## config.mk

```make
export PLATFORM = ihp-sg13g2
export DESIGN_NAME = program_loader_flat
export DESIGN_NICKNAME = d
export VERILOG_FILES = /design/src/rtl/program_loader_pkg.sv /design/src/rtl/program_loader_if.sv /design/src/rtl/program_loader_word_assembler.sv /design/src/rtl/program_loader.sv /design/src/flat_wrapper.sv
export SDC_FILE = /design/constraint.sdc
export NUM_CORES = 1
export LEC_CHECK = 0
export BUFFER_PORTS_ARGS = -buffer_cell sg13g2_buf_4
export CORE_MARGIN = 25
export CORE_UTILIZATION = 35
export DETAILED_ROUTE_END_ITERATION = 6
export GPL_TIMING_DRIVEN = 1
export PLACE_DENSITY = 0.61
export RECOVER_POWER = 100
export SLEW_MARGIN = 30
export SYNTH_ARGS = -nofsm -noshare
export SYNTH_HDL_FRONTEND = slang
export SYNTH_SLANG_ARGS = --single-unit
export TNS_END_PERCENT = 1
```

## constraint.sdc

```tcl
create_clock -name clk -period 4 [get_ports clk]
set_input_delay 0.2 -clock clk [delete_from_list [all_inputs] [get_ports clk]]
set_output_delay 0.2 -clock clk [all_outputs]
set_load 0.05 [all_outputs]
```

## src/rtl/program_loader_pkg.sv

```systemverilog
// Shared constants and state type for the byte-stream program loader.
package loader_pkg;

  localparam int unsigned DEF_ADDR_W = 10;
  localparam int unsigned DEF_DATA_W = 32;

  localparam logic [7:0] CMD_INSTR = 8'h49;
  localparam logic [7:0] CMD_DATA  = 8'h44;
  localparam logic [7:0] CMD_GO    = 8'h47;

  typedef enum logic [2:0] {
    ST_IDLE,
    ST_ADDR_HI,
    ST_ADDR_LO,
    ST_COUNT,
    ST_PAYLOAD,
    ST_CHK,
    ST_RUN
  } loader_state_t;

endpackage

```

## src/rtl/program_loader_if.sv

```systemverilog
// Byte-stream valid/ready link feeding the loader.
interface program_loader_if;
  logic [7:0] rx_data;
  logic       rx_valid;
  logic       rx_ready;

  modport master (output rx_data, output rx_valid, input rx_ready);
  modport slave  (input rx_data, input rx_valid, output rx_ready);
endinterface

```

## src/rtl/program_loader_word_assembler.sv

```systemverilog
// Packs four stream bytes, MSB first, into a 32-bit word.
module word_assembler (
  input  logic        clk,
  input  logic        rst,
  input  logic        frame_start,
  input  logic        byte_valid,
  input  logic [7:0]  byte_in,
  output logic [31:0] word,
  output logic        word_valid
);

  logic [31:0] shift_q, shift_d;
  logic [1:0]  idx_q, idx_d;

  // The completed word includes the byte arriving this cycle, so the caller
  // can register it on the same edge that accepts the 4th byte.
  assign word       = {shift_q[23:0], byte_in};
  assign word_valid = byte_valid && !frame_start && (idx_q == 2'd3);

  // Next shift-register and byte-index values.
  always_comb begin
    shift_d = shift_q;
    idx_d   = idx_q;
    if (frame_start) begin
      shift_d = '0;
      idx_d   = '0;
    end else if (byte_valid) begin
      shift_d = {shift_q[23:0], byte_in};
      idx_d   = idx_q + 2'd1;
    end
  end

  // Assembler state registers.
  always_ff @(posedge clk or posedge rst) begin
    if (rst) begin
      shift_q <= '0;
      idx_q   <= '0;
    end else begin
      shift_q <= shift_d;
      idx_q   <= idx_d;
    end
  end

endmodule

```

## src/rtl/program_loader.sv

```systemverilog
// Frame-parsing loader: writes instruction/data memories, then releases the core.
module program_loader
  import loader_pkg::*;
#(
  parameter int unsigned ADDR_W = DEF_ADDR_W,
  parameter int unsigned DATA_W = DEF_DATA_W
) (
  input  logic              clk,
  input  logic              rst,
  program_loader_if.slave   rx,
  output logic [DATA_W-1:0] instr,
  output logic [ADDR_W-1:0] instr_addr,
  output logic              ins_we,
  output logic [DATA_W-1:0] data,
  output logic [ADDR_W-1:0] data_addr,
  output logic              data_we,
  output logic              core_rst,
  output logic              load_done,
  output logic              err
);

  loader_state_t     state_q, state_d;
  logic [ADDR_W-1:0] addr_q, addr_d;
  logic [8:0]        cnt_q, cnt_d;
  logic [7:0]        xor_q, xor_d;
  logic              tgt_data_q, tgt_data_d;
  logic              err_q, err_d;
  logic              core_rst_q, core_rst_d;
  logic              load_done_q, load_done_d;
  logic [DATA_W-1:0] instr_q, instr_d, data_q, data_d;
  logic [ADDR_W-1:0] instr_addr_q, instr_addr_d, data_addr_q, data_addr_d;
  logic              ins_we_q, ins_we_d, data_we_q, data_we_d;

  logic        accept;
  logic [31:0] asm_word;
  logic        asm_valid;

  assign rx.rx_ready = (state_q != ST_RUN);
  assign accept      = rx.rx_valid && rx.rx_ready;

  word_assembler u_asm (
    .clk        (clk),
    .rst        (rst),
    .frame_start(accept && (state_q == ST_IDLE)),
    .byte_valid (accept && (state_q == ST_PAYLOAD)),
    .byte_in    (rx.rx_data),
    .word       (asm_word),
    .word_valid (asm_valid)
  );

  // Frame parser: next state, counters, checksum and write-port values.
  always_comb begin
    state_d      = state_q;
    addr_d       = addr_q;
    cnt_d        = cnt_q;
    xor_d        = xor_q;
    tgt_data_d   = tgt_data_q;
    err_d        = err_q;
    core_rst_d   = core_rst_q;
    load_done_d  = load_done_q;
    instr_d      = instr_q;
    instr_addr_d = instr_addr_q;
    data_d       = data_q;
    data_addr_d  = data_addr_q;
    ins_we_d     = 1'b0;
    data_we_d    = 1'b0;
    if (accept) begin
      case (state_q)
        ST_IDLE: begin
          if (rx.rx_data == CMD_INSTR || rx.rx_data == CMD_DATA) begin
            tgt_data_d = (rx.rx_data == CMD_DATA);
            xor_d      = rx.rx_data;
            state_d    = ST_ADDR_HI;
          end else if (rx.rx_data == CMD_GO) begin
            if (!err_q) begin
              state_d     = ST_RUN;
              core_rst_d  = 1'b0;
              load_done_d = 1'b1;
            end
          end else begin
            err_d = 1'b1;
          end
        end
        ST_ADDR_HI: begin
          addr_d  = ADDR_W'({rx.rx_data[1:0], 8'h00});
          xor_d   = xor_q ^ rx.rx_data;
          state_d = ST_ADDR_LO;
        end
        ST_ADDR_LO: begin
          addr_d  = addr_q | ADDR_W'(rx.rx_data);
          xor_d   = xor_q ^ rx.rx_data;
          state_d = ST_COUNT;
        end
        ST_COUNT: begin
          cnt_d   = (rx.rx_data == 8'h00) ? 9'd256 : {1'b0, rx.rx_data};
          xor_d   = xor_q ^ rx.rx_data;
          state_d = ST_PAYLOAD;
        end
        ST_PAYLOAD: begin
          xor_d = xor_q ^ rx.rx_data;
          if (asm_valid) begin
            if (tgt_data_q) begin
              data_d      = DATA_W'(asm_word);
              data_addr_d = addr_q;
              data_we_d   = 1'b1;
            end else begin
              instr_d      = DATA_W'(asm_word);
              instr_addr_d = addr_q;
              ins_we_d     = 1'b1;
            end
            addr_d = addr_q + ADDR_W'(1);
            cnt_d  = cnt_q - 9'd1;
            if (cnt_q == 9'd1) state_d = ST_CHK;
          end
        end
        ST_CHK: begin
          if (rx.rx_data != xor_q) err_d = 1'b1;
          state_d = ST_IDLE;
        end
        default: ;
      endcase
    end
  end

  // All state and output registers.
  always_ff @(posedge clk or posedge rst) begin
    if (rst) begin
      state_q      <= ST_IDLE;
      addr_q       <= '0;
      cnt_q        <= '0;
      xor_q        <= '0;
      tgt_data_q   <= 1'b0;
      err_q        <= 1'b0;
      core_rst_q   <= 1'b1;
      load_done_q  <= 1'b0;
      instr_q      <= '0;
      instr_addr_q <= '0;
      data_q       <= '0;
      data_addr_q  <= '0;
      ins_we_q     <= 1'b0;
      data_we_q    <= 1'b0;
    end else begin
      state_q      <= state_d;
      addr_q       <= addr_d;
      cnt_q        <= cnt_d;
      xor_q        <= xor_d;
      tgt_data_q   <= tgt_data_d;
      err_q        <= err_d;
      core_rst_q   <= core_rst_d;
      load_done_q  <= load_done_d;
      instr_q      <= instr_d;
      instr_addr_q <= instr_addr_d;
      data_q       <= data_d;
      data_addr_q  <= data_addr_d;
      ins_we_q     <= ins_we_d;
      data_we_q    <= data_we_d;
    end
  end

  assign instr      = instr_q;
  assign instr_addr = instr_addr_q;
  assign ins_we     = ins_we_q;
  assign data       = data_q;
  assign data_addr  = data_addr_q;
  assign data_we    = data_we_q;
  assign core_rst   = core_rst_q;
  assign load_done  = load_done_q;
  assign err        = err_q;

endmodule

```

## src/flat_wrapper.sv

```systemverilog
// flat-port wrapper written by rule: the top's interface ports become plain ports
module program_loader_flat import loader_pkg::*;
#(
  parameter int unsigned ADDR_W = DEF_ADDR_W,
  parameter int unsigned DATA_W = DEF_DATA_W
)
  (clk, rst, instr, instr_addr, ins_we, data, data_addr, data_we, core_rst, load_done, err, rx_rx_data, rx_rx_valid, rx_rx_ready);
  program_loader_if rx_i ();
  input  logic clk;
  input  logic rst;
  output logic [DATA_W-1:0] instr;
  output logic [ADDR_W-1:0] instr_addr;
  output logic ins_we;
  output logic [DATA_W-1:0] data;
  output logic [ADDR_W-1:0] data_addr;
  output logic data_we;
  output logic core_rst;
  output logic load_done;
  output logic err;
  input wire logic [$bits(rx_i.rx_data)-1:0] rx_rx_data;
  input wire logic [$bits(rx_i.rx_valid)-1:0] rx_rx_valid;
  output wire logic [$bits(rx_i.rx_ready)-1:0] rx_rx_ready;
  assign rx_i.rx_data = rx_rx_data;
  assign rx_i.rx_valid = rx_rx_valid;
  assign rx_rx_ready = rx_i.rx_ready;
  program_loader #(.ADDR_W(ADDR_W), .DATA_W(DATA_W)) u_core (.clk(clk), .rst(rst), .rx(rx_i), .instr(instr), .instr_addr(instr_addr), .ins_we(ins_we), .data(data), .data_addr(data_addr), .data_we(data_we), .core_rst(core_rst), .load_done(load_done), .err(err));
endmodule
```

## ihp-sg13g2_excerpts/config.mk

```make
# Some lines of ihp-sg13g2/config.mk
# A value set with ?= is a default, which the design's own settings replace.
export DONT_USE_CELLS += \
sg13g2_lgcp_1 \
sg13g2_sighold \
sg13g2_slgcp_1 \
sg13g2_dfrbp_2
export CORE_MARGIN ?= 17.5
export PLACE_DENSITY ?= 0.65
export MIN_ROUTING_LAYER    ?= Metal2
export MAX_ROUTING_LAYER    ?= Metal5
```

## ihp-sg13g2_excerpts/tech.lef

```lef
# Some lines of ihp-sg13g2/lef/sg13g2_tech.lef
LAYER Metal2
  TYPE ROUTING ;
  DIRECTION VERTICAL ;
  PITCH 0.48 ;
  WIDTH 0.20 ;
END Metal2
LAYER Metal3
  TYPE ROUTING ;
  DIRECTION HORIZONTAL ;
  PITCH 0.42 ;
  WIDTH 0.20 ;
END Metal3
LAYER Metal4
  TYPE ROUTING ;
  DIRECTION VERTICAL ;
  PITCH 0.48 ;
  WIDTH 0.20 ;
END Metal4
LAYER Metal5
  TYPE ROUTING ;
  DIRECTION HORIZONTAL ;
  PITCH 0.42 ;
  WIDTH 0.20 ;
END Metal5
# Some lines of ihp-sg13g2/lef/sg13g2_stdcell.lef
SITE CoreSite
  CLASS CORE ;
  SIZE 0.48 BY 3.78 ;
END CoreSite
```

## ihp-sg13g2_excerpts/setRC.tcl

```tcl
# Some lines of ihp-sg13g2/setRC.tcl
# Resistance in kohm and capacitance in pF, per um of wire. Final timing uses extracted values instead.
set_layer_rc -layer Metal2 -resistance 2.53519E-03 -capacitance 1.69121E-04
set_layer_rc -layer Metal3 -resistance 1.54329E-03 -capacitance 1.82832E-04
set_layer_rc -layer Metal4 -resistance 6.31424E-04 -capacitance 1.66454E-04
set_layer_rc -layer Metal5 -resistance 6.84051E-04 -capacitance 8.57431E-05
set_wire_rc -signal -resistance 2.07259E-03 -capacitance 1.73072E-04
set_wire_rc -clock -resistance 2.48603E-03 -capacitance 1.44812E-04
```

## ihp-sg13g2_excerpts/cells.lib

```liberty
/* Parts of the Liberty data used for synthesis and timing (excerpt, values as in the source).
   Cells: for some kinds of gate, the type with the most instances after synthesis (run 1). It also
   covers part of the worst setup path after synthesis (run 1). Delay tables are given for some arcs
   of that path, cut to the rows and columns near its slews and loads. Of an arc's conditions, only
   those that set its delay on the path are kept. Other cells, attributes and tables are omitted. */
/* ihp-sg13g2/lib/sg13g2_stdcell_typ_1p20V_25C.lib */
library (sg13g2_stdcell_typ_1p20V_25C) {
  delay_model : table_lookup;
  capacitive_load_unit (1,pf);
  leakage_power_unit : "1pW";
  time_unit : "1ns";
  voltage_unit : "1V";
  nom_temperature : 25;
  nom_voltage : 1.2;
  operating_conditions (sg13g2_stdcell_typ_1p20V_25C) {
    process : 1;
    temperature : 25;
    voltage : 1.2;
  }
  lu_table_template (TIMING_DELAY_7x7ds1) {
    variable_1 : input_net_transition;
    variable_2 : total_output_net_capacitance;
  }
  cell (sg13g2_buf_16) {
    area : 45.36;
    pin (X) {
      direction : "output";
      function : "A";
      timing () {
        related_pin : "A";
        timing_sense : positive_unate;
        timing_type : combinational;
        cell_rise (TIMING_DELAY_7x7ds1) {
          index_1 ("0.0186, 0.0966");
          index_2 ("0.001, 0.3744, 0.624");
          values ( \
            "0.0559696, 0.129942, 0.174003", \
            "0.09361, 0.168776, 0.212744" \
          );
        }
      }
    }
    pin (A) {
      direction : "input";
      capacitance : 0.0170499;
    }
  }
  cell (sg13g2_dfrbpq_1) {
    area : 48.9888;
    cell_leakage_power : 510.516;
    pin (Q) {
      direction : "output";
      function : "IQ";
      timing () {
        related_pin : "CLK";
        timing_sense : non_unate;
        timing_type : rising_edge;
        cell_fall (TIMING_DELAY_7x7ds1) {
          index_1 ("0.0186, 0.0966");
          index_2 ("0.001, 0.0234, 0.039");
          values ( \
            "0.154285, 0.209118, 0.243731", \
            "0.191894, 0.246853, 0.281603" \
          );
        }
      }
    }
    pin (CLK) {
      direction : "input";
      capacitance : 0.00276968;
    }
    pin (D) {
      direction : "input";
      capacitance : 0.00141962;
    }
    pin (RESET_B) {
      direction : "input";
      capacitance : 0.00508666;
    }
    ff (IQ,IQN) {
      clear : "RESET_B'";
      clocked_on : "CLK";
      next_state : "D";
    }
  }
  cell (sg13g2_mux2_1) {
    area : 18.144;
    cell_leakage_power : 246.339;
    pin (X) {
      direction : "output";
      function : "(!S*A0)+(S*A1)";
    }
    pin (A0) {
      direction : "input";
      capacitance : 0.00278055;
    }
    pin (A1) {
      direction : "input";
      capacitance : 0.00288461;
    }
    pin (S) {
      direction : "input";
      capacitance : 0.00505031;
    }
  }
  cell (sg13g2_mux2_2) {
    area : 19.9584;
    pin (X) {
      direction : "output";
      function : "(!S*A0)+(S*A1)";
      timing () {
        related_pin : "S";
        timing_sense : negative_unate;
        timing_type : combinational;
        when : "(A0 * !A1)";
        cell_fall (TIMING_DELAY_7x7ds1) {
          index_1 ("0.0186, 0.0966, 0.174");
          index_2 ("0.001, 0.0468, 0.078");
          values ( \
            "0.15996, 0.238554, 0.27659", \
            "0.193317, 0.272163, 0.310003", \
            "0.214624, 0.293276, 0.331283" \
          );
        }
      }
    }
    pin (A0) {
      direction : "input";
      capacitance : 0.00277208;
    }
    pin (A1) {
      direction : "input";
      capacitance : 0.00287527;
    }
    pin (S) {
      direction : "input";
      capacitance : 0.00504218;
    }
  }
  cell (sg13g2_nand2_1) {
    area : 7.2576;
    cell_leakage_power : 81.2456;
    pin (Y) {
      direction : "output";
      function : "!(A*B)";
    }
    pin (A) {
      direction : "input";
      capacitance : 0.00288593;
    }
    pin (B) {
      direction : "input";
      capacitance : 0.00297812;
    }
  }
  cell (sg13g2_nand2b_2) {
    area : 14.5152;
    pin (Y) {
      direction : "output";
      function : "!(!A_N*B)";
      timing () {
        related_pin : "A_N";
        timing_sense : positive_unate;
        timing_type : combinational;
        cell_fall (TIMING_DELAY_7x7ds1) {
          index_1 ("0.0186, 0.0966, 0.174");
          index_2 ("0.001, 0.0468");
          values ( \
            "0.0842136, 0.188233", \
            "0.122387, 0.226631", \
            "0.148539, 0.254066" \
          );
        }
      }
    }
    pin (A_N) {
      direction : "input";
      capacitance : 0.00219968;
    }
    pin (B) {
      direction : "input";
      capacitance : 0.00561566;
    }
  }
  cell (sg13g2_nor2_1) {
    area : 7.2576;
    cell_leakage_power : 82.9235;
    pin (Y) {
      direction : "output";
      function : "!(A+B)";
    }
    pin (A) {
      direction : "input";
      capacitance : 0.00304068;
    }
    pin (B) {
      direction : "input";
      capacitance : 0.00291906;
    }
  }
  cell (sg13g2_nor3_2) {
    area : 16.3296;
    pin (Y) {
      direction : "output";
      function : "!(A+B+C)";
      timing () {
        related_pin : "A";
        timing_sense : negative_unate;
        timing_type : combinational;
        cell_rise (TIMING_DELAY_7x7ds1) {
          index_1 ("0.0186, 0.0966");
          index_2 ("0.001, 0.0468");
          values ( \
            "0.0698204, 0.274513", \
            "0.0948904, 0.301871" \
          );
        }
      }
    }
    pin (A) {
      direction : "input";
      capacitance : 0.00575969;
    }
    pin (B) {
      direction : "input";
      capacitance : 0.0057518;
    }
    pin (C) {
      direction : "input";
      capacitance : 0.00557185;
    }
  }
  cell (sg13g2_o21ai_1) {
    area : 9.072;
    cell_leakage_power : 126.64;
    pin (Y) {
      direction : "output";
      function : "!((A1+A2)*B1)";
    }
    pin (A1) {
      direction : "input";
      capacitance : 0.00337155;
    }
    pin (A2) {
      direction : "input";
      capacitance : 0.0033406;
    }
    pin (B1) {
      direction : "input";
      capacitance : 0.00320963;
    }
  }
}
```

# Use of the excerpt's cells after synthesis (run 1)
# synth_cell_usage
cell	count	total_area_um2
dfrbpq_1	146	7152.4
mux2_1	80	1451.5
nand2_1	78	566.1
o21ai_1	63	571.5
nor2_1	25	181.4
buf_16	6	272.2
mux2_2	2	39.9
nor3_2	2	32.7
nand2b_2	2	29.0
types not in the excerpt (30)	228	2487.0
total	632	12783.7

# Cell delays on the worst setup path before layout (run 1)
# Ideal clock, no wire load.
# synth_launch
path_type	flip-flop to flip-flop
launch_clk_at_ns	0.0000
# synth_arcs
cell	arc	edges	input_transition_ns	output_load_pF	cell_delay_ns
dfrbpq_1	CLK->Q	rise->fall	0.0000	0.0084	0.1635
buf_8	A->X	fall->fall	0.0358	0.0333	0.0826
nand2b_2	A_N->Y	fall->fall	0.0285	0.0116	0.1132
nor3_2	A->Y	fall->rise	0.0604	0.0204	0.1703
nor2b_2	B_N->Y	rise->rise	0.1647	0.0087	0.1617
buf_8	A->X	rise->rise	0.0592	0.0846	0.1085
buf_16	A->X	rise->rise	0.0561	0.0510	0.0840
mux2_2	S->X	rise->fall	0.0282	0.0014	0.1648
# synth_capture
t_arrival_ns	1.0487
required_ns	3.8756
path_slack_ns	2.8269

==> results.cfg, run 1 <==
[outcome]
status = complete, but fails checks
violations = max-fanout violations

[min_path]
hold_path_class = input pin to register
hp-start = rx_rx_data[2]
holdPathStages = 2
hold_path_end = u_core.instr[2]

[cells_and_area]
drive_gt1_share_pct = 8.32
final_net_count = 816
fillers = 2192
n_antenna_cell = 0
utilization_pct = 41.0
design_area_um2 = 14800
areaGrowthSynthToFinish_pct = 15.6

[sta]
tightest_slew_ns = 0.395
fin_crit_ns = 1.94
max_freq_mhz = 516
tns_ns = 0
rsz0062_at_grt = no
timing.slew.headroom_pct = 84.2
finalCritPeriodShare_pct = 48.4
drv_fanout = 1
hold_viol = 0
fin_worst_skew_ns = 0.0200
setup_viol = 0
drv_slew = 0

[yosys]
synthCells = 632
ys.warnings.count = 1
yosysSeqAreaShare_pct = 55.9
synth_area_leader_cell = dfrbpq_1
synth_seq_cells = 146
ys_types = 39
synthTopCellsByCount = 146 x dfrbpq_1, 80 x mux2_1, 78 x nand2_1
synth_top_cell_area_share_pct = 55.9
synth_area_um2 = 12800
synth.most_common_cell = dfrbpq_1
synth_flop_cell = dfrbpq_1
avgSynthCellArea_um2 = 20.2
ys_top_cells_by_area = dfrbpq_1 56%, mux2_1 11%, o21ai_1 4.5%
synth_fp_nets = 643

[clock_tree]
insertion_delay_ns = 0.37
cts_tree = built
cts_resized = 0
ctsHoldBuffers = 0
cts.sinks = 146
post-cts-setup-buffers = 0
cts_buffers = 49
clk_path_buf_depth = 3
clk_pin_slew_ns = 0.03
cts_root_buf = buf_8
htree_levels = 5

[worst_setup_path]
worstPathCellList = nand2b_2, nor3_1, nor2b_1, buf_1, buf_1, buf_1, mux2_1
critPathCaptureType = register
crit_arrival_ns = 2.18
worst_r2r_path_depth = 7
crit_fanout = 8
crit_top_cell = buf_1
cp-start-kind = register
rr_endpoint = u_core.instr[16]
worstPathRequired_ns = 4.25
ff2ff_setup_slack_ns = 2.06
critical_path_class = register to register
crit_path_top_delay_cell = nor3_1
max_stage_delay_ns = 0.30
rr_startpoint = u_core.state_q[1]

[global_routing]
grt_use_total_pct = 5.91
grt_pass1_wl_mm = 39.2
grt_max_degree = 17
antenna_found_initial = 0
grt_pass1_vias = 5482
grt_remaining_overflow = 0

[power_and_ir_drop]
switching_share_pct = 25.8
power_frac_comb_pct = 18.7
cell_internal_pwr_mw = 4.03
p_clk_share_pct = 31.5
power_leakage_nw = 1420
netSwitchingPower_mw = 1.40
power.density_nw_per_um2 = 368
power_frac_seq_pct = 49.8
peakVddDrop_mv = 5.90

[floorplanning]
die_x_um = 241
ioPinCount = 101
core-area_um2 = 36000
die_area_um2 = 58100
tapCellCount = 0
die_h_um = 241
initial_core_util_pct = 35.5
core.rowCount = 50

[detailed_routing]
viasPerCell = 6.26
num_vias = 5111
wl_per_cell_um = 31.2
routed_wl_mm = 25.5
drc = 0
ant_nets = 0
dr.pass1.iters = 4
drtIter0Drc = 257

[placed_design]
gp_congestion = 0.535
dpl_cell_area_um2 = 13900
dp_hpwl_mm = 19.3
port_buffers = 100

[job]
cap_violations = 0
==> flip-flops by register name, indices dropped and copies added (netlist names) <==
register / cells
u_core.data: 32
u_core.instr: 32
u_core.u_asm.shift_q: 24
u_core.addr_q: 10
u_core.data_addr: 10
u_core.instr_addr: 10
u_core.cnt_q: 9
u_core.xor_q: 8
u_core.state_q: 3
u_core.u_asm.idx_q: 2
u_core.core_rst: 1
u_core.data_we: 1
u_core.err: 1
u_core.ins_we: 1
u_core.load_done: 1
u_core.tgt_data_q: 1
==> critical path, delay by kind of cell (launching register included) <==
kind	cells	cell delay [ns]
AND/OR/NAND/NOR	3	0.73
buffers and inverters	3	0.67
multiplexers	1	0.22
flip-flops	1	0.20
==> cell families (layout without fill, tap and decap cells) <==
| group | Yosys count | after routing | share of synthesized area (%) |
|---|---|---|---|
| simple gates | 205 | 205 | 14.5 |
| flops | 146 | 146 | 55.9 |
| compound gates | 116 | 116 | 8.94 |
| mux | 82 | 82 | 11.7 |
| buf+inv | 73 | 258 | 7.79 |
| xor+xnor | 10 | 10 | 1.14 |
==> worst max-delay path by stage <==
| stage | to | slack [ns] | startpoint |
|---|---|---|---|
| after floorplan | u_core.addr_q[0] | 1.10 | rst |
| after global placement | u_core.instr[18] | 2.28 | rx_rx_valid |
| after detailed placement | u_core.instr[18] | 2.22 | rx_rx_valid |
| after CTS | u_core.instr[16] | 2.25 | u_core.state_q[1] |
| after global routing | u_core.instr[16] | 1.92 | u_core.u_asm.idx_q[0] |
| final | u_core.instr[16] | 2.06 | u_core.state_q[1] |
==> power by group through the flow <==
stage / combinational [mW] / sequential, mW / clock [mW]
after global placement: 1.11 / 2.74 / 0
final: 1.02 / 2.71 / 1.71
after floorplan: 0.656 / 2.86 / 0
after CTS: 1.12 / 2.72 / 1.73
after detailed placement: 1.12 / 2.73 / 0
after global routing: 1.12 / 2.75 / 1.81
==> cell usage in the layout, fill, tap and decap left out, types with 2 or more instances in the layout <==
| master | count |
|---|---|
| mux2_1 | 80 |
| nand2_1 | 79 |
| mux2_2 | 2 |
| buf_8 | 33 |
| a21o_1 | 9 |
| a221oi_1 | 5 |
| nor2b_1 | 5 |
| a21oi_1 | 25 |
| or2_1 | 2 |
| nand3b_1 | 4 |
| and2_1 | 12 |
| nor2_1 | 26 |
| nand3_1 | 17 |
| nand4_1 | 14 |
| o21ai_1 | 63 |
| buf_4 | 9 |
| or4_1 | 2 |
| xor2_1 | 10 |
| dfrbpq_1 | 146 |
| inv_1 | 35 |
| a22oi_1 | 14 |
| buf_1 | 164 |
| nand2b_2 | 2 |
| buf_16 | 16 |
| nand2b_1 | 11 |
| nor4_1 | 9 |
| nor3_1 | 10 |
| and4_1 | 5 |
==> layer usage <==
metal   global-route usage, %  wire [µm]  up-vias
Metal5                      0          0        -
Metal4                 0.0448        402        0
Metal3                   9.82      11700       54
Metal2                   14.2      13500     2371
Metal1                      -          -     2686
==> layout make-up <==
type / count / area, µm² / share of cell area (%)
inverters: 21 / 114 / 0.774
clock inverters: 14 / 76.2 / 0.516
clock buffers: 49 / 1500 / 10.2
multi-input cells: 413 / 4590 / 31.1
flip-flops and latches: 146 / 7150 / 48.4
repair buffers: 174 / 1340 / 9.04
==> metrics by stage <==
| step | instances | hold WS [ns] | setup slack [ns] | total power [mW] |
|---|---|---|---|---|
| after floorplan | 632 | 0.270 | 1.10 | 3.52 |
| after global placement | 754 | 0.277 | 2.28 | 3.84 |
| after detailed placement | 754 | 0.283 | 2.22 | 3.85 |
| after CTS | 817 | 0.0493 | 2.25 | 5.57 |
| after global routing | 817 | 0.0111 | 1.92 | 5.68 |
| final | 817 | 0.0610 | 2.06 | 5.44 |
(Power assumes the default switching activity.)
==> run 2, diff against run 1 <==
Settings changed: ABC_AREA from default to 1, PLACE_DENSITY 0.61 to 0.63.
Clock period 4 ns to 1.76 ns, I/O delays scaled along.
==> run 2 against run 1 <==
  * The run still ends with max-fanout violations unresolved
  * Count of clock-buffer cells in the layout did not move
  * Fmax rose by 25%
  * Worst setup slack got worse by 1.9 ns
  * Hold slack got worse by 0.030 ns
==> results.cfg, run 2 <==
[outcome]
status = complete, but fails checks
violations = max-fanout violations

[worst_setup_path]
crit_arrival_ns = 1.79
worstPathRequired_ns = 2.00
crit_fanout = 8
crit_path_top_delay_cell = dfrbpq_1
cp-start-kind = register
max_stage_delay_ns = 0.27
worst_r2r_path_depth = 9
worstSetupStartpoint = u_core.state_q[2]
critPathCaptureType = register
critical_path_class = register to register
worstPathCellList = inv_1, nor3_2, inv_1, nand2_1, nand2_2, nor2_2, inv_4, nor3_2, nor2_1
rr_startpoint = u_core.state_q[2]
rr_endpoint = u_core.addr_q[9]
ff2ff_setup_slack_ns = 0.21

[sta]
tns_ns = 0
drv_slew = 0
timing.slew.headroom_pct = 88.5
fin_crit_ns = 1.55
hold_viol = 0
tightest_slew_ns = 0.288
max_freq_mhz = 646
setup_viol = 0
drv_fanout = 1
fin_worst_skew_ns = 0.0200
rsz0062_at_grt = no
holdWs_ns = 0.0311
finalCritPeriodShare_pct = 88.0

[yosys]
synthCells = 699
synthTopCellsByCount = 170 x nand2_1, 146 x dfrbpq_1, 146 x o21ai_1
ys_types = 28
synth_area_um2 = 12200
synth_flop_cell = dfrbpq_1
synth.most_common_cell = nand2_1
avgSynthCellArea_um2 = 17.4
synth_fp_nets = 710
ys.warnings.count = 1
synth_area_leader_cell = dfrbpq_1
synth_top_cell_area_share_pct = 58.7
synth_seq_cells = 146
yosysSeqAreaShare_pct = 58.7
ys_top_cells_by_area = dfrbpq_1 59%, o21ai_1 11%, nand2_1 10%

[global_routing]
grt_pass1_vias = 5389
grt_max_degree = 17
grt_remaining_overflow = 0
grt_use_total_pct = 5.94
antenna_found_initial = 0
grt_pass1_wl_mm = 37.4

[clock_tree]
insertion_delay_ns = 0.38
htree_levels = 5
clk_path_buf_depth = 3
clk_pin_slew_ns = 0.03
cts_tree = built
cts.sinks = 146
cts_buffers = 49
cts_root_buf = buf_8
cts_resized = 0

[cells_and_area]
fillers = 2060
final_cell_mix = 173 x nand2_1, 161 x buf_1, 146 x o21ai_1, 146 x dfrbpq_1, 80 x inv_1
areaGrowthSynthToFinish_pct = 18.4
drive_gt1_share_pct = 8.83
final_net_count = 905
n_antenna_cell = 0
utilization_pct = 42.8
layout_commonest_cell = nand2_1

[detailed_routing]
ant_nets = 0
wl_per_cell_um = 27.3
num_vias = 5300
drtIter0Drc = 195
drc = 0
dr.pass1.iters = 4
routed_wl_mm = 24.7
viasPerCell = 5.85

[floorplanning]
die_area_um2 = 55900
core.rowCount = 48
initial_core_util_pct = 36.1
tapCellCount = 0
core-area_um2 = 33700
die_x_um = 237
die_h_um = 237
ioPinCount = 101

[min_path]
holdPathStages = 3
hold_path_end = u_core.u_asm.shift_q[4]
hp-start = rx_rx_data[4]
hold_path_class = input pin to register

[power_and_ir_drop]
power_leakage_nw = 1290
power.density_nw_per_um2 = 846
peakVddDrop_mv = 18.9
p_total_mw = 12.2

[placed_design]
port_buffers = 100
dp_hpwl_mm = 18.8
gp_congestion = 0.538

[job]
cap_violations = 0
-- run 2: worst max-delay path by stage --
stage / slack [ns] / end
finish: 0.21 / u_core.addr_q[9]
global route: 0.06 / u_core.addr_q[2]
CTS: 0.26 / u_core.addr_q[9]
detailed placement: 0.26 / u_core.addr_q[2]
global placement: 0.28 / u_core.addr_q[2]
floorplan: 0.19 / u_core.addr_q[0]
-- run 2: cells by family (layout without fill, tap and decap cells) --
kind of cell | after synthesis | count (layout) | synth area share (%)
buffers and inverters | 111 | 318 | 10.2
flip-flops | 146 | 146 | 58.7
AO/OA/AOI/OAI | 176 | 176 | 13.3
AND/OR/NAND/NOR | 257 | 257 | 16.6
multiplexers | 1 | 1 | 0.149
XOR/XNOR | 8 | 8 | 0.954
-- run 2: what timing repair did --
action                    CTS  global route
setup buffers               0             0
hold endpoints to repair   13             0
hold buffers                8             0
-- run 2: metal layers --
layer | global-route usage [%] | wire [µm] | up-vias
Metal2 | 14.4 | 13100 | 2452
Metal3 | 9.85 | 11400 | 50
Metal5 | 0 | 0 | -
Metal4 | 0 | 294 | 0
Metal1 | - | - | 2798
-- run 2: final cells by class --
cell class,count,area (µm²),share of cell area [%]
timing repair buffer,182,1480,10.3
inverter,73,425,2.95
multi-input combinational,442,3770,26.2
clock inverter,14,76.2,0.529
clock buffer,49,1500,10.4
sequential,146,7150,49.6
-- run 2: critical path, delay by kind of cell, from the launching register on --
kind,cells,cell delay [ns]
and+or+nand+nor,6,0.77
DFF,1,0.27
buffers and inverters,3,0.39
-- run 2: through the flow --
step                cell area (µm²)  instances  setup WS (ns)
floorplan                     12200        699          0.193
global placement              13400        835          0.281
detailed placement            13400        835          0.264
CTS                           15100        906          0.262
global route                  14400        906         0.0605
finish                        14400        906          0.211
-- run 2: report_power, final --
part	switching (mW)	internal, mW	total, mW
clock network	1.17	2.72	3.89
registers	0.311	5.62	5.93
logic	1.72	0.660	2.38
total	3.21	8.99	12.2
==> run 3, diff against run 2 <==
Settings changed: CORE_UTILIZATION 35 to 51, PLACE_DENSITY 0.63 to 0.84.
==> run 3 against run 2 <==
  * The run still ends with max-fanout violations unresolved
  * Fmax is 1.5% higher
  * Via count is 3.9% higher
  * Count of clock-buffer cells in the layout stayed put
  * Non-clock buffer count is 1 higher
  * Highest routed layer is now Metal5
  * Critical path depth stayed put
  * First-iteration DRC count is 81% higher
  * Total power is 0.12% higher
==> results.cfg, run 3 (same netlist as run 2, synthesis figures left out) <==
[detailed_routing]
viasPerCell = 6.07
routed_wl_mm = 24.4
drc = 0
num_vias = 5509
wl_per_cell_um = 26.9
ant_nets = 0
drtIter0Drc = 353
dr.pass1.iters = 5

[clock_tree]
cts_resized = 0
cts_tree = built
cts.sinks = 146
htree_levels = 5
cts_buffers = 49
cts_root_buf = buf_8
post-cts-setup-buffers = 0
clk_path_buf_depth = 3
insertion_delay_ns = 0.37
ctsHoldBuffers = 8
clk_pin_slew_ns = 0.02

[placed_design]
gp_congestion = 0.519
port_buffers = 100
dp_cells = 836
dp_hpwl_mm = 17.9

[cells_and_area]
n_antenna_cell = 0
drive_gt1_share_pct = 8.60
fillers = 1146
areaGrowthSynthToFinish_pct = 18.3
layout_commonest_cell = nand2_1
final_cell_mix = 173 x nand2_1, 163 x buf_1, 146 x o21ai_1, 146 x dfrbpq_1, 81 x inv_1
instances_no_fill = 907
final_net_count = 906

[worst_setup_path]
ff2ff_setup_slack_ns = 0.23
crit_arrival_ns = 1.75
cp-start-kind = register
worstPathRequired_ns = 1.99
critical_path_class = register to register
rr_startpoint = u_core.state_q[1]
crit_fanout = 8
worstSetupStartpoint = u_core.state_q[1]
critPathCaptureType = register

[floorplanning]
core-area_um2 = 23300
die_area_um2 = 41800
ioPinCount = 101
tapCellCount = 0
die_x_um = 205
core.rowCount = 40
initial_core_util_pct = 52.3
die_h_um = 205

[sta]
setup_viol = 0
drv_fanout = 1
max_freq_mhz = 655
drv_slew = 0
timing.slew.headroom_pct = 84.8
hold_viol = 0
tns_ns = 0
fin_worst_skew_ns = 0.00599
tightest_slew_ns = 0.381
finalCritPeriodShare_pct = 86.7
rsz0062_at_grt = no
holdWs_ns = 0.0657
fin_crit_ns = 1.53

[global_routing]
grt_pass1_wl_mm = 37.5
antenna_found_initial = 0
grt_use_total_pct = 7.78
grt_max_degree = 17
grt_remaining_overflow = 0
grt_pass1_vias = 5328

[outcome]
violations = max-fanout violations
status = complete, but fails checks

[min_path]
hp-start = rx_rx_valid
hold_path_class = input pin to register

[power_and_ir_drop]
peakVddDrop_mv = 12.3
power_leakage_nw = 660
power.density_nw_per_um2 = 848
p_total_mw = 12.2

[job]
cap_violations = 0
run 3: changes by cell type in the layout (fill, tap and decap cells not counted):
cell / delta
buf_2: +1
inv_4: -1
buf_1: +2
inv_1: +1
buf_4: -2
run 3: power by group:
group	internal (mW)	switching, mW
Clock	2.72	1.17
Combinational	0.655	1.73
Sequential	5.62	0.325
Total	8.99	3.23
run 3: final timing paths:
path	endpoint	cells past startpoint
worst max-delay path	u_core.data[18]	9
worst min-delay path	u_core.u_asm.idx_q[1]	4
worst max register to register	u_core.data[18]	9
worst min register to register	u_core.addr_q[9]	2
max in group asynchronous	u_core.xor_q[3]	5
min in group asynchronous	u_core.data_addr[0]	3
run 3: critical path, cell delays in order, from the launching register on:
cell and delay, ns:
dfrbpq_1 0.25, nor2_2 0.11, nand2_1 0.13, inv_4 0.04, nand2_2 0.09, nor2_2 0.07
nand2_1 0.23, buf_1 0.19, buf_1 0.13, o21ai_1 0.12
run 3: through the flow:
stage / instance area, µm² / setup WS [ns] / util [%]
after floorplan: 12200 / 0.193 / -
final: 14400 / 0.234 / 61.8
after global placement: 13400 / 0.399 / 57.5
after global routing: 14400 / 0.0808 / 61.8
after CTS: 15100 / 0.282 / 64.8
after detailed placement: 13400 / 0.281 / 57.5
run 3: per-layer routing:
metal   vias to the layer above  share of wire, %  global-route usage, %  wire [µm]
Metal3                      143                42                   11.5      10200
Metal1                     2807                 -                      -          -
Metal4                        2               2.6                 0.0316        638
Metal5                        -             0.016                      0          4
Metal2                     2557                55                   20.6      13500
run 3: final cells by class:
cell class / instances / area, µm² / share of cell area, %
sequential: 146 / 7150 / 49.7
multi-input combinational: 442 / 3770 / 26.2
clock buffer: 49 / 1500 / 10.4
timing repair buffer: 183 / 1480 / 10.3
inverter: 73 / 419 / 2.91
clock inverter: 14 / 76.2 / 0.529
